`src/rtl/icache_dm.sv`:
```
// icache_dm: direct-mapped, read-only instruction cache with one-word blocks.
// A lookup is combinational, so a hit costs no cycles. A miss moves the
// FSM to MISS, which forwards the request to memory until iwait drops.
// The returned word is written into the indexed frame, and the request
// hits in IDLE on the following cycle.
module icache_dm #(
  parameter int SETS  = 16,
  parameter int IDX_W = $clog2(SETS),
  parameter int TAG_W = 30 - IDX_W
) (
  input  logic        CLK,
  input  logic        nRST,
  input  logic        imemREN,
  input  logic [31:0] imemaddr,
  output logic        ihit,
  output logic [31:0] imemload,
  output logic        iREN,
  output logic [31:0] iaddr,
  input  logic [31:0] iload,
  input  logic        iwait
);

  typedef enum logic {IDLE, MISS} state_t;

  state_t state_reg;
  state_t state_next;

  // Frame storage. Only the valid bits need a reset.
  logic [SETS-1:0]  valid_reg;
  logic [SETS-1:0]  valid_next;
  logic [TAG_W-1:0] tag_mem  [SETS];
  logic [31:0]      data_mem [SETS];

  logic [IDX_W-1:0] req_idx;
  logic [TAG_W-1:0] req_tag;
  logic             lookup_hit;
  logic             fill_en;

  // Byte-offset bits do not select anything in a word-organised cache.
  logic unused_lsbs;
  assign unused_lsbs = ^imemaddr[1:0];

  assign req_idx = imemaddr[IDX_W+1:2];
  assign req_tag = imemaddr[31:IDX_W+2];

  assign lookup_hit = imemREN & valid_reg[req_idx] & (tag_mem[req_idx] == req_tag);

  // The fill uses the address that is current when memory completes, so a
  // redirect during MISS lands in the frame that belongs to the new address.
  assign fill_en = (state_reg == MISS) & imemREN & ~iwait;

  // Per-frame valid update. A fill sets the bit and nothing clears it
  // except reset.
  genvar gi;
  generate
    for (gi = 0; gi < SETS; gi++) begin : g_valid
      assign valid_next[gi] = valid_reg[gi] | (fill_en & (req_idx == IDX_W'(gi)));
    end
  endgenerate

  // Valid bits and FSM state. Async reset invalidates every frame and
  // abandons any fill in flight.
  always_ff @(posedge CLK or negedge nRST) begin
    if (!nRST) begin
      valid_reg <= '0;
      state_reg <= IDLE;
    end else begin
      valid_reg <= valid_next;
      state_reg <= state_next;
    end
  end

  // Tag/data write on fill. A conflicting frame is simply overwritten.
  always_ff @(posedge CLK) begin
    if (fill_en) begin
      tag_mem[req_idx]  <= req_tag;
      data_mem[req_idx] <= iload;
    end
  end

  // Next-state and output decode. ihit is held low throughout MISS because
  // the fill data is not bypassed.
  always_comb begin
    state_next = state_reg;
    ihit       = 1'b0;
    imemload   = 32'h0;
    iREN       = 1'b0;
    iaddr      = 32'h0;
    case (state_reg)
      IDLE: begin
        ihit = lookup_hit;
        if (lookup_hit) begin
          imemload = data_mem[req_idx];
        end
        if (imemREN && !lookup_hit) begin
          state_next = MISS;
        end
      end
      MISS: begin
        iREN  = imemREN;
        iaddr = {imemaddr[31:2], 2'b00};
        if (!imemREN || !iwait) begin
          state_next = IDLE;
        end
      end
      default: state_next = IDLE;
    endcase
  end

endmodule

```
`config.mk`:
```
export PLATFORM = ihp-sg13g2
export DESIGN_NAME = icache_dm
export DESIGN_NICKNAME = d
export VERILOG_FILES = /design/src/rtl/icache_dm.sv
export SDC_FILE = /design/constraint.sdc
export NUM_CORES = 1
export LEC_CHECK = 0
export BUFFER_PORTS_ARGS = -buffer_cell sg13g2_buf_2
export CORE_UTILIZATION = 40
export CTS_BUF_LIST = sg13g2_buf_4
export CTS_CLUSTER_DIAMETER = 60
export CTS_CLUSTER_SIZE = 7
export DETAILED_ROUTE_END_ITERATION = 10
export SYNTH_ARGS = -nofsm -noshare
export SYNTH_HDL_FRONTEND = slang
export SYNTH_SLANG_ARGS = --single-unit
```
`constraint.sdc`:
```
create_clock -name CLK -period 4 [get_ports CLK]
set_input_delay 0.4 -clock CLK [delete_from_list [all_inputs] [get_ports CLK]]
set_output_delay 0.4 -clock CLK [all_outputs]
set_load 0.05 [all_outputs]
```
==> results.py, run 1 <==
metrics = {
    "run_status": {
        "status": "finished with violations",
        "violations": "max-fanout violations",
    },
    "critical_path": {
        "reg2reg_slack_ns": 1.08,
        "worstSetupPathType": "input pin to output pin",
        "cp_max_fo": 11,
        "end_kind": "output pin",
        "startpoint_type": "input pin",
        "required_ns": 3.60,
        "crit_arrival_ns": 3.12,
    },
    "die": {
        "core_area_mm2": 0.203,
        "start_util": 0.402,
        "die_w_um": 487,
        "io-pin-count": 134,
        "die_h_um": 487,
        "taps": 0,
        "die_area_mm2": 0.237,
        "num_rows": 119,
    },
    "timing": {
        "clock_skew_ns": 0.0351,
        "fin_crit_ns": 3.52,
        "report.final.slew_viol_count": 0,
        "slew-limit-headroom": 0.573,
        "hold_violations": 0,
        "drv_fanout": 2,
        "max_freq_mhz": 284,
        "fin_crit_sh": 0.880,
        "rsz0062_at_grt": "false",
        "worstMarginPinSlew_ns": 1.07,
        "tns_ns": 0,
        "finalSetupViolCount": 0,
    },
    "clocking": {
        "clock_latency_ns": 0.64,
        "cts-buffers-inserted": 191,
        "clk_pin_slew_ns": 0.05,
        "htreeDepth": 5,
        "cts_tree": "built",
        "cts.sinks": 945,
        "postCtsSetupBuffers": 0,
        "cts_root_buf": "buf_4",
        "cts_resized": 0,
        "clock_path_buffers": 4,
    },
    "route": {
        "dr_wl_metal3_um": 73400,
        "metal4_length_um": 2200,
        "metal2_length_um": 82100,
        "ant_nets": 0,
        "drt_wl_total_um": 158000,
        "drtIter0Drc": 958,
        "wire_per_inst_um": 36.4,
        "dr_total_vias": 25578,
        "drc": 0,
        "viasPerCell": 5.90,
        "first_pass_iters": 5,
    },
    "yosys": {
        "synth_seq_cells": 945,
        "syn_area_mm2": 0.0817,
        "ys_types": 39,
        "synth_compound_area_frac": 0.00886,
        "syn_inst": 2902,
        "syn-mean-instance-area_um2": 28.2,
        "synthMuxAreaShare": 0.340,
        "yosysWarnings": 1,
        "synth_simple_gate_area_frac": 0.0297,
        "synth_comb_area_leader": "multiplexers",
        "synth-xor-area-share": 0.00249,
        "synth-seq-area-share": 0.567,
    },
    "power_and_ir_drop": {
        "leakage_nw": 7430,
        "peakVddDrop_mv": 3.48,
        "finalPower_mw": 20.7,
        "p_per_area_mw_per_mm2": 223,
    },
    "global_route": {
        "antenna_found_initial": 2,
        "grt_max_degree": 17,
        "grt_pass1_wl_um": 230000,
        "grt_pass1_vias": 28443,
        "grtUsageTotal": 0.0853,
        "overflow": 0,
    },
    "final_layout": {
        "area_growth_pct": 13.4,
        "layout_common_cells": "1007 x mux2_1, 945 x dfrbpq_1, 928 x tiehi",
        "layout.cells.most_common": "mux2_1",
        "fin_nets": 4358,
        "drive_gt1_frac": 0.0973,
        "largest_reg_flops": 512,
    },
    "placed_design": {
        "place.port_buffers": 129,
        "dp.final_hpwl_um": 117000,
        "gp_congestion": 0.464,
    },
    "job": {
        "cap_viol_max_count": 0,
    },
    "worst_hold_path": {
        "hp-class": "input pin to flip-flop",
    },
}
## cells by family (layout without fill, tap and decap cells)
group | after synthesis | in the layout
muxes | 1258 | 1258
DFF | 945 | 945
buffers and inverters | 356 | 855
and+or+nand+nor | 260 | 260
AOI/OAI and AO/OA | 67 | 67
xor gates and xnor gates | 14 | 14
other | 2 | 934
## layout make-up
cell class	instances	area (um^2)
clock buffers	205	2980
flip-flops and latches	945	46300
fillers	11278	111000
inverters	28	161
tie cells	930	6750
clock inverters	27	185
repair buffers	595	5130
diodes	4	21.8
multi-input cells	1599	31100
## metrics by stage
stage | hold slack, ns | std cells | cell area, um^2 | worst slack (ns) | utilization
2_1_floorplan | 0.280 | 3830 | 88400 | 1.67 | -
3_3_place_gp | 0.295 | 4050 | 88700 | 0.407 | 0.436
3_5_place_dp | 0.297 | 4050 | 88700 | 0.398 | 0.436
4_1_cts | 0.00697 | 4326 | 92500 | 0.390 | 0.455
5_1_grt | 0.0107 | 4329 | 92600 | 0.156 | 0.456
6_report | 0.0884 | 4333 | 92600 | 0.480 | 0.456
## Yosys cell counts, drive strengths merged
library cell,instances,area share
a21o,2,0.00031
a21oi,11,0.0012
a221oi,16,0.0028
a22oi,12,0.0016
and2,23,0.0026
and3,34,0.0053
and4,2,0.00036
buf,328,0.051
dfrbpq,945,0.57
inv,28,0.0020
mux2,1012,0.22
mux4,246,0.11
nand2,36,0.0032
nand2b,19,0.0021
nand3,22,0.0024
nand3b,3,0.00047
nand4,7,0.00093
nor2,65,0.0058
nor2b,5,0.00056
nor3,14,0.0016
nor4,6,0.0015
o21ai,26,0.0029
or2,20,0.0022
or3,2,0.00031
or4,2,0.00036
tiehi,1,0.000089
tielo,1,0.000089
xnor2,10,0.0018
xor2,4,0.00071
## repair_timing
item                       CTS  global route
setup endpoints to repair    0             0
hold endpoints to repair   131             7
hold buffers                44             3
## where the power goes
part	switching, mW	internal, mW	total, mW
Combinational	0.759	1.13	1.89
Clock	2.30	1.92	4.23
Sequential	0.369	14.2	14.6
Total	3.43	17.3	20.7
## final timing paths
| kind | startpoint | endpoint | depth (start not counted) |
|---|---|---|---|
| setup / recovery | imemaddr[3] | imemload[14] | 14 |
| hold / removal | imemaddr[22] | tag_mem[12][16]$_DFFE_PP_ | 2 |
| setup reg to reg | state_reg$_DFF_PN0_ | tag_mem[1][7]$_DFFE_PP_ | 8 |
| hold reg to reg | tag_mem[10][13]$_DFFE_PP_ | tag_mem[10][13]$_DFFE_PP_ | 2 |
| max in group asynchronous | nRST | valid_reg[11]$_DFF_PN0_ | 4 |
| min in group asynchronous | nRST | valid_reg[14]$_DFF_PN0_ | 2 |
## per-layer routing
| layer | track usage | share of wire |
|---|---|---|
| Metal5 | 0 | 0.00021 |
| Metal4 | 0.000801 | 0.014 |
| Metal2 | 0.200 | 0.52 |
| Metal3 | 0.145 | 0.47 |
## worst max-delay path, cell delays in order
cell	delay, ns
buf_2	0.17
buf_2	0.20
buf_2	0.18
buf_1	0.24
mux4_1	0.26
o21ai_1	0.08
a221oi_1	0.35
nand4_1	0.19
a221oi_1	0.17
and3_1	0.21
buf_8	0.15
buf_1	0.20
and3_1	0.16
buf_2	0.15
Power figures use the tool's default switching activity.
==> inputs of run 2 (changes only) <==
Settings changed: CTS_BUF_LIST sg13g2_buf_4 to default.
==> run 2 against run 1 <==
  * The run still ends with max-fanout violations unresolved
  * Setup slack got worse by 0.042 ns
  * Combinational power about the same
  * Sequential share of layout area is 2.9 points lower
  * Global-route usage is essentially flat
  * Critical endpoint unchanged
  * Largest power group unchanged
  * Highest routed layer unchanged
==> results.py, run 2 (synthesized netlist as in run 1, its figures left out) <==
metrics = {
    "run_status": {
        "status": "finished with violations",
        "violations": "max-fanout violations",
    },
    "timing": {
        "report.final.slew_viol_count": 0,
        "fin_crit_sh": 0.890,
        "slew-limit-headroom": 0.545,
        "drv_fanout": 3,
        "clock_skew_ns": 0.0102,
        "rsz0062_at_grt": "false",
        "holdWs_ns": 0.180,
        "fin_crit_ns": 3.56,
        "worstMarginPinSlew_ns": 1.14,
        "hold_violations": 0,
        "finalSetupViolCount": 0,
        "tns_ns": 0,
        "max_freq_mhz": 281,
    },
    "clocking": {
        "cts-buffers-inserted": 191,
        "postCtsSetupBuffers": 0,
        "clock_path_buffers": 4,
        "clk_pin_slew_ns": 0.02,
        "cts_root_buf": "buf_16",
        "cts.sinks": 945,
        "holdBufCountCts": 0,
        "htreeDepth": 5,
        "cts_resized": 0,
        "clock_latency_ns": 0.42,
        "cts_tree": "built",
    },
    "die": {
        "start_util": 0.402,
        "die_h_um": 487,
        "num_rows": 119,
        "die_w_um": 487,
        "die_area_mm2": 0.237,
        "taps": 0,
        "core_area_mm2": 0.203,
        "io-pin-count": 134,
    },
    "final_layout": {
        "area_growth_pct": 20.3,
        "fin_cells": 4293,
        "layout.cells.most_common": "mux2_1",
        "fin_util": 0.484,
        "seq_area_mm2": 0.0463,
        "nFillCells": 10727,
        "multiInputGateArea_mm2": 0.0311,
        "largest_reg_flops": 512,
        "layout_common_cells": "1007 x mux2_1, 945 x dfrbpq_1, 928 x tiehi",
        "fin_nets": 4311,
        "drive_gt1_frac": 0.0983,
    },
    "global_route": {
        "grt_pass1_wl_um": 231000,
        "grt_max_degree": 17,
        "grtUsageTotal": 0.0857,
        "top_usage_layer": "Metal2",
        "use_metal2": 0.202,
        "grt_pass1_vias": 28306,
        "overflow": 0,
        "grtUsagemetal4": 0.000906,
        "antenna_found_initial": 1,
        "grt_util_metal3": 0.145,
    },
    "power_and_ir_drop": {
        "leakage_nw": 7290,
        "peakVddDrop_mv": 4.88,
        "p_per_area_mw_per_mm2": 279,
    },
    "critical_path": {
        "crit_arrival_ns": 3.16,
        "critPathMaxStageDelay_ns": 0.37,
        "cp_slowest_cell": "a221oi_1",
        "crit_start": "imemaddr[3]",
        "regToRegStartpoint": "state_reg$_DFF_PN0_",
        "crit_top_cell": "buf_2",
        "required_ns": 3.60,
        "end_kind": "output pin",
        "reg2reg_slack_ns": 1.03,
        "worstRegToRegCells": 8,
        "cp_cell_sequence": "buf_2, buf_2, buf_2, buf_1, mux4_1, o21ai_1, a221oi_1, nand4_1, a221oi_1, and3_1, buf_8, buf_1, and3_1, buf_2",
        "startpoint_type": "input pin",
        "worstSetupPathType": "input pin to output pin",
        "reg2reg_to": "tag_mem[1][18]$_DFFE_PP_",
        "crit_family": "buffers and inverters",
        "crit_cells": 14,
        "cp_max_fo": 11,
        "crit_buf_inv": 7,
        "endpoint": "imemload[14]",
    },
    "route": {
        "drc": 0,
        "drtIter0Drc": 1075,
        "ant_nets": 0,
        "drt_wl_total_um": 159000,
        "viasPerCell": 5.94,
        "first_pass_iters": 5,
        "dr_total_vias": 25486,
        "wire_per_inst_um": 37.0,
    },
    "job": {
        "cap_viol_max_count": 0,
    },
    "placed_design": {
        "dp_cells": 4050,
        "dp.final_hpwl_um": 117000,
        "gp_congestion": 0.464,
        "place.port_buffers": 129,
    },
    "worst_hold_path": {
        "hp-class": "input pin to flip-flop",
    },
}
==> run 2: cell types whose count changed in the layout (fill, tap and decap cells not counted) <==
cell           before  now
inv_4               5    2
buf_16              0  207
dlygate4sd3_1      47    0
buf_8               1    2
antennanp           4   11
buf_4             210    5
==> run 2: per-stage QoR <==
stage	setup WS [ns]	power [mW]	area (um^2)
2_1_floorplan	1.67	16.2	88400
3_3_place_gp	0.407	16.6	88700
3_5_place_dp	0.398	16.6	88700
4_1_cts	0.390	27.4	98200
5_1_grt	0.156	28.1	98200
6_report	0.438	27.4	98300
==> run 2: final cells by class <==
type,instances,share of cell area
Sequential cell,945,0.471
Multi-Input combinational cell,1599,0.316
Clock buffer,208,0.0958
Tie cell,930,0.0687
Timing Repair Buffer,548,0.0444
Inverter,28,0.00164
Clock inverter,24,0.00155
Antenna cell,11,0.000609
==> run 2: per-layer routing <==
layer / routed length, um / up-vias / part of all wire
Metal4: 2120 / 2 / 0.013
Metal2: 83100 / 11819 / 0.52
Metal1: - / 13456 / -
Metal5: 7 / - / 0.000044
Metal3: 73500 / 209 / 0.46
==> run 2: worst min-delay path by stage <==
stage | start | to | slack, ns | cells past startpoint
floorplan | tag_mem[11][13]$_DFFE_PP_ | tag_mem[11][13]$_DFFE_PP_ | 0.28 | 2
global placement | tag_mem[8][13]$_DFFE_PP_ | tag_mem[8][13]$_DFFE_PP_ | 0.30 | 2
detailed placement | valid_reg[12]$_DFF_PN0_ | valid_reg[12]$_DFF_PN0_ | 0.30 | 1
CTS | iload[15] | data_mem[12][15]$_DFFE_PP_ | 0.02 | 2
global route | iload[15] | data_mem[12][15]$_DFFE_PP_ | 0.07 | 2
finish | iload[15] | data_mem[12][15]$_DFFE_PP_ | 0.18 | 2
==> run 2: power breakdown <==
part	switching (mW)	internal (mW)
registers	0.371	14.3
clock network	3.29	7.56
logic	0.754	1.10
==> run 2: worst reg2reg max path: cells and delay by family, from the launching register on <==
kind / cells / stage delay (ns)
buffers and inverters: 3 / 0.77
muxes: 1 / 0.25
and+or+nand+nor: 4 / 1.51
DFF: 1 / 0.33
==> inputs of run 3 (changes only) <==
Settings changed: CELL_PAD_IN_SITES_DETAIL_PLACEMENT from default to 0, CELL_PAD_IN_SITES_GLOBAL_PLACEMENT from default to 1, PLACE_DENSITY_LB_ADDON from default to 0.1.
==> run 3 against run 2 <==
  * Fmax shrank 0.35%
  * Highest routed layer is now Metal4
  * Sequential cell count did not move
  * Hold slack got worse by 0.0029 ns
  * Critical path type unchanged
  * Via count increased by 2.4%
  * Critical endpoint is now imemload[18]
  * The flow still finishes with violations (max-fanout violations)
==> results.py, run 3 (synthesized netlist as in run 1, its figures left out) <==
metrics = {
    "global_route": {
        "grt_pass1_wl_um": 255000,
        "overflow": 0,
        "grt_pass1_vias": 29390,
        "grtUsageTotal": 0.0954,
        "grt_max_degree": 17,
        "antenna_found_initial": 2,
    },
    "clocking": {
        "postCtsSetupBuffers": 0,
        "clock_latency_ns": 0.42,
        "htreeDepth": 5,
        "cts-buffers-inserted": 200,
        "clock_path_buffers": 4,
        "clk_pin_slew_ns": 0.02,
        "cts_resized": 0,
        "cts_root_buf": "buf_16",
        "cts.sinks": 945,
        "cts_tree": "built",
        "holdBufCountCts": 0,
    },
    "critical_path": {
        "cp_cell_sequence": "buf_2, buf_1, buf_1, buf_1, buf_1, buf_1, buf_1, mux4_1, mux4_1, and3_1, buf_2",
        "worstSetupPathType": "input pin to output pin",
        "crit_arrival_ns": 3.17,
        "crit_buf_inv": 8,
        "reg2reg_slack_ns": 1.57,
        "cp_max_fo": 8,
        "required_ns": 3.60,
        "startpoint_type": "input pin",
        "reg2reg_to": "data_mem[14][4]$_DFFE_PP_",
        "crit_top_cell": "buf_1",
        "regToRegStartpoint": "state_reg$_DFF_PN0_",
        "worstRegToRegCells": 7,
        "critPathMaxStageDelay_ns": 0.42,
        "crit_family": "buffers and inverters",
        "end_kind": "output pin",
        "cp_slowest_cell": "buf_1",
    },
    "timing": {
        "fin_ws_ns": 0.426,
        "fin_crit_ns": 3.57,
        "rsz0062_at_grt": "false",
        "hold_violations": 0,
        "slew-limit-headroom": 0.626,
        "worstMarginPinSlew_ns": 0.937,
        "holdWs_ns": 0.177,
        "finalSetupViolCount": 0,
        "max_freq_mhz": 280,
        "tns_ns": 0,
        "report.final.slew_viol_count": 0,
        "clock_skew_ns": 0.00737,
        "fin_crit_sh": 0.894,
        "drv_fanout": 1,
    },
    "route": {
        "first_pass_iters": 5,
        "wire_per_inst_um": 40.8,
        "metal2_length_um": 92300,
        "drtIter0Drc": 996,
        "viasPerCell": 6.04,
        "dr_wl_metal3_um": 82400,
        "drc": 0,
        "ant_nets": 0,
        "metal4_length_um": 1500,
        "drt_wl_total_um": 176000,
        "dr_total_vias": 26097,
    },
    "power_and_ir_drop": {
        "clockPowerShare": 0.406,
        "pwr-share-comb": 0.068,
        "switching_share": 0.165,
        "leakage_nw": 7240,
        "intPower_mw": 23.3,
        "netSwitchingPower_mw": 4.60,
        "seq_power_share": 0.526,
        "peakVddDrop_mv": 4.84,
        "p_per_area_mw_per_mm2": 282,
    },
    "final_layout": {
        "diodes": 0,
        "layout_common_cells": "1007 x mux2_1, 945 x dfrbpq_1, 928 x tiehi",
        "nFillCells": 10851,
        "seq_area_mm2": 0.0463,
        "area_growth_pct": 21.0,
        "largest_reg_flops": 512,
        "drive_gt1_frac": 0.102,
        "fin_cells": 4318,
        "multiInputGateArea_mm2": 0.0311,
        "layout.cells.most_common": "mux2_1",
        "fin_util": 0.487,
        "fin_nets": 4322,
    },
    "die": {
        "core_area_mm2": 0.203,
        "start_util": 0.402,
        "die_area_mm2": 0.237,
        "num_rows": 119,
        "io-pin-count": 134,
        "taps": 0,
        "die_h_um": 487,
        "die_w_um": 487,
    },
    "placed_design": {
        "gp_congestion": 0.466,
        "dp.final_hpwl_um": 129000,
        "dp_cells": 4052,
        "dpl_worst_slack_ns": 0.349,
        "place.port_buffers": 129,
    },
    "job": {
        "cap_viol_max_count": 0,
    },
    "run_status": {
        "violations": "max-fanout violations",
        "status": "finished with violations",
    },
    "worst_hold_path": {
        "hp-class": "input pin to async pin",
    },
}
[run 3: area by class of cell]
cell class,instances,area share
clock buffers,223,0.0994
clock inverters,43,0.00283
inverters,28,0.00163
multi-input cells,1599,0.314
flip-flops and latches,945,0.468
tie cells,930,0.0683
repair buffers,550,0.0452
[run 3: how the worst max path moves through the flow]
stage / to / startpoint / depth (start not counted) / slack [ns]
after detailed placement: imemload[18] / imemaddr[2] / 11 / 0.35
final: imemload[18] / imemaddr[2] / 11 / 0.43
after global placement: imemload[18] / imemaddr[2] / 11 / 0.33
after floorplan: imemload[23] / imemaddr[2] / 13 / 1.67
after global routing: imemload[18] / imemaddr[2] / 11 / 0.21
after CTS: imemload[18] / imemaddr[2] / 11 / 0.35
[run 3: through the flow]
step / total power [mW] / area [um^2]
after floorplan: 16.2 / 88400
after global placement: 16.6 / 88800
after detailed placement: 16.7 / 88800
after CTS: 28.0 / 98900
after global routing: 28.6 / 98900
final: 27.9 / 98900
[run 3: power by group through the flow]
stage               Clock, mW  Sequential, mW  Combinational (mW)
finish                   11.3            14.7                1.90
global route             11.8            14.7                2.07
CTS                      11.4            14.7                1.90
detailed placement          0            14.8                1.88
global placement            0            14.7                1.85
floorplan                   0            14.6                1.55
[run 3: metal layers]
layer | vias up | share of wire | GRT usage
Metal1 | 13543 | - | -
Metal4 | 0 | 0.0085 | 0.000697
Metal2 | 12356 | 0.52 | 0.222
Metal3 | 198 | 0.47 | 0.163
Metal5 | - | 0 | 0
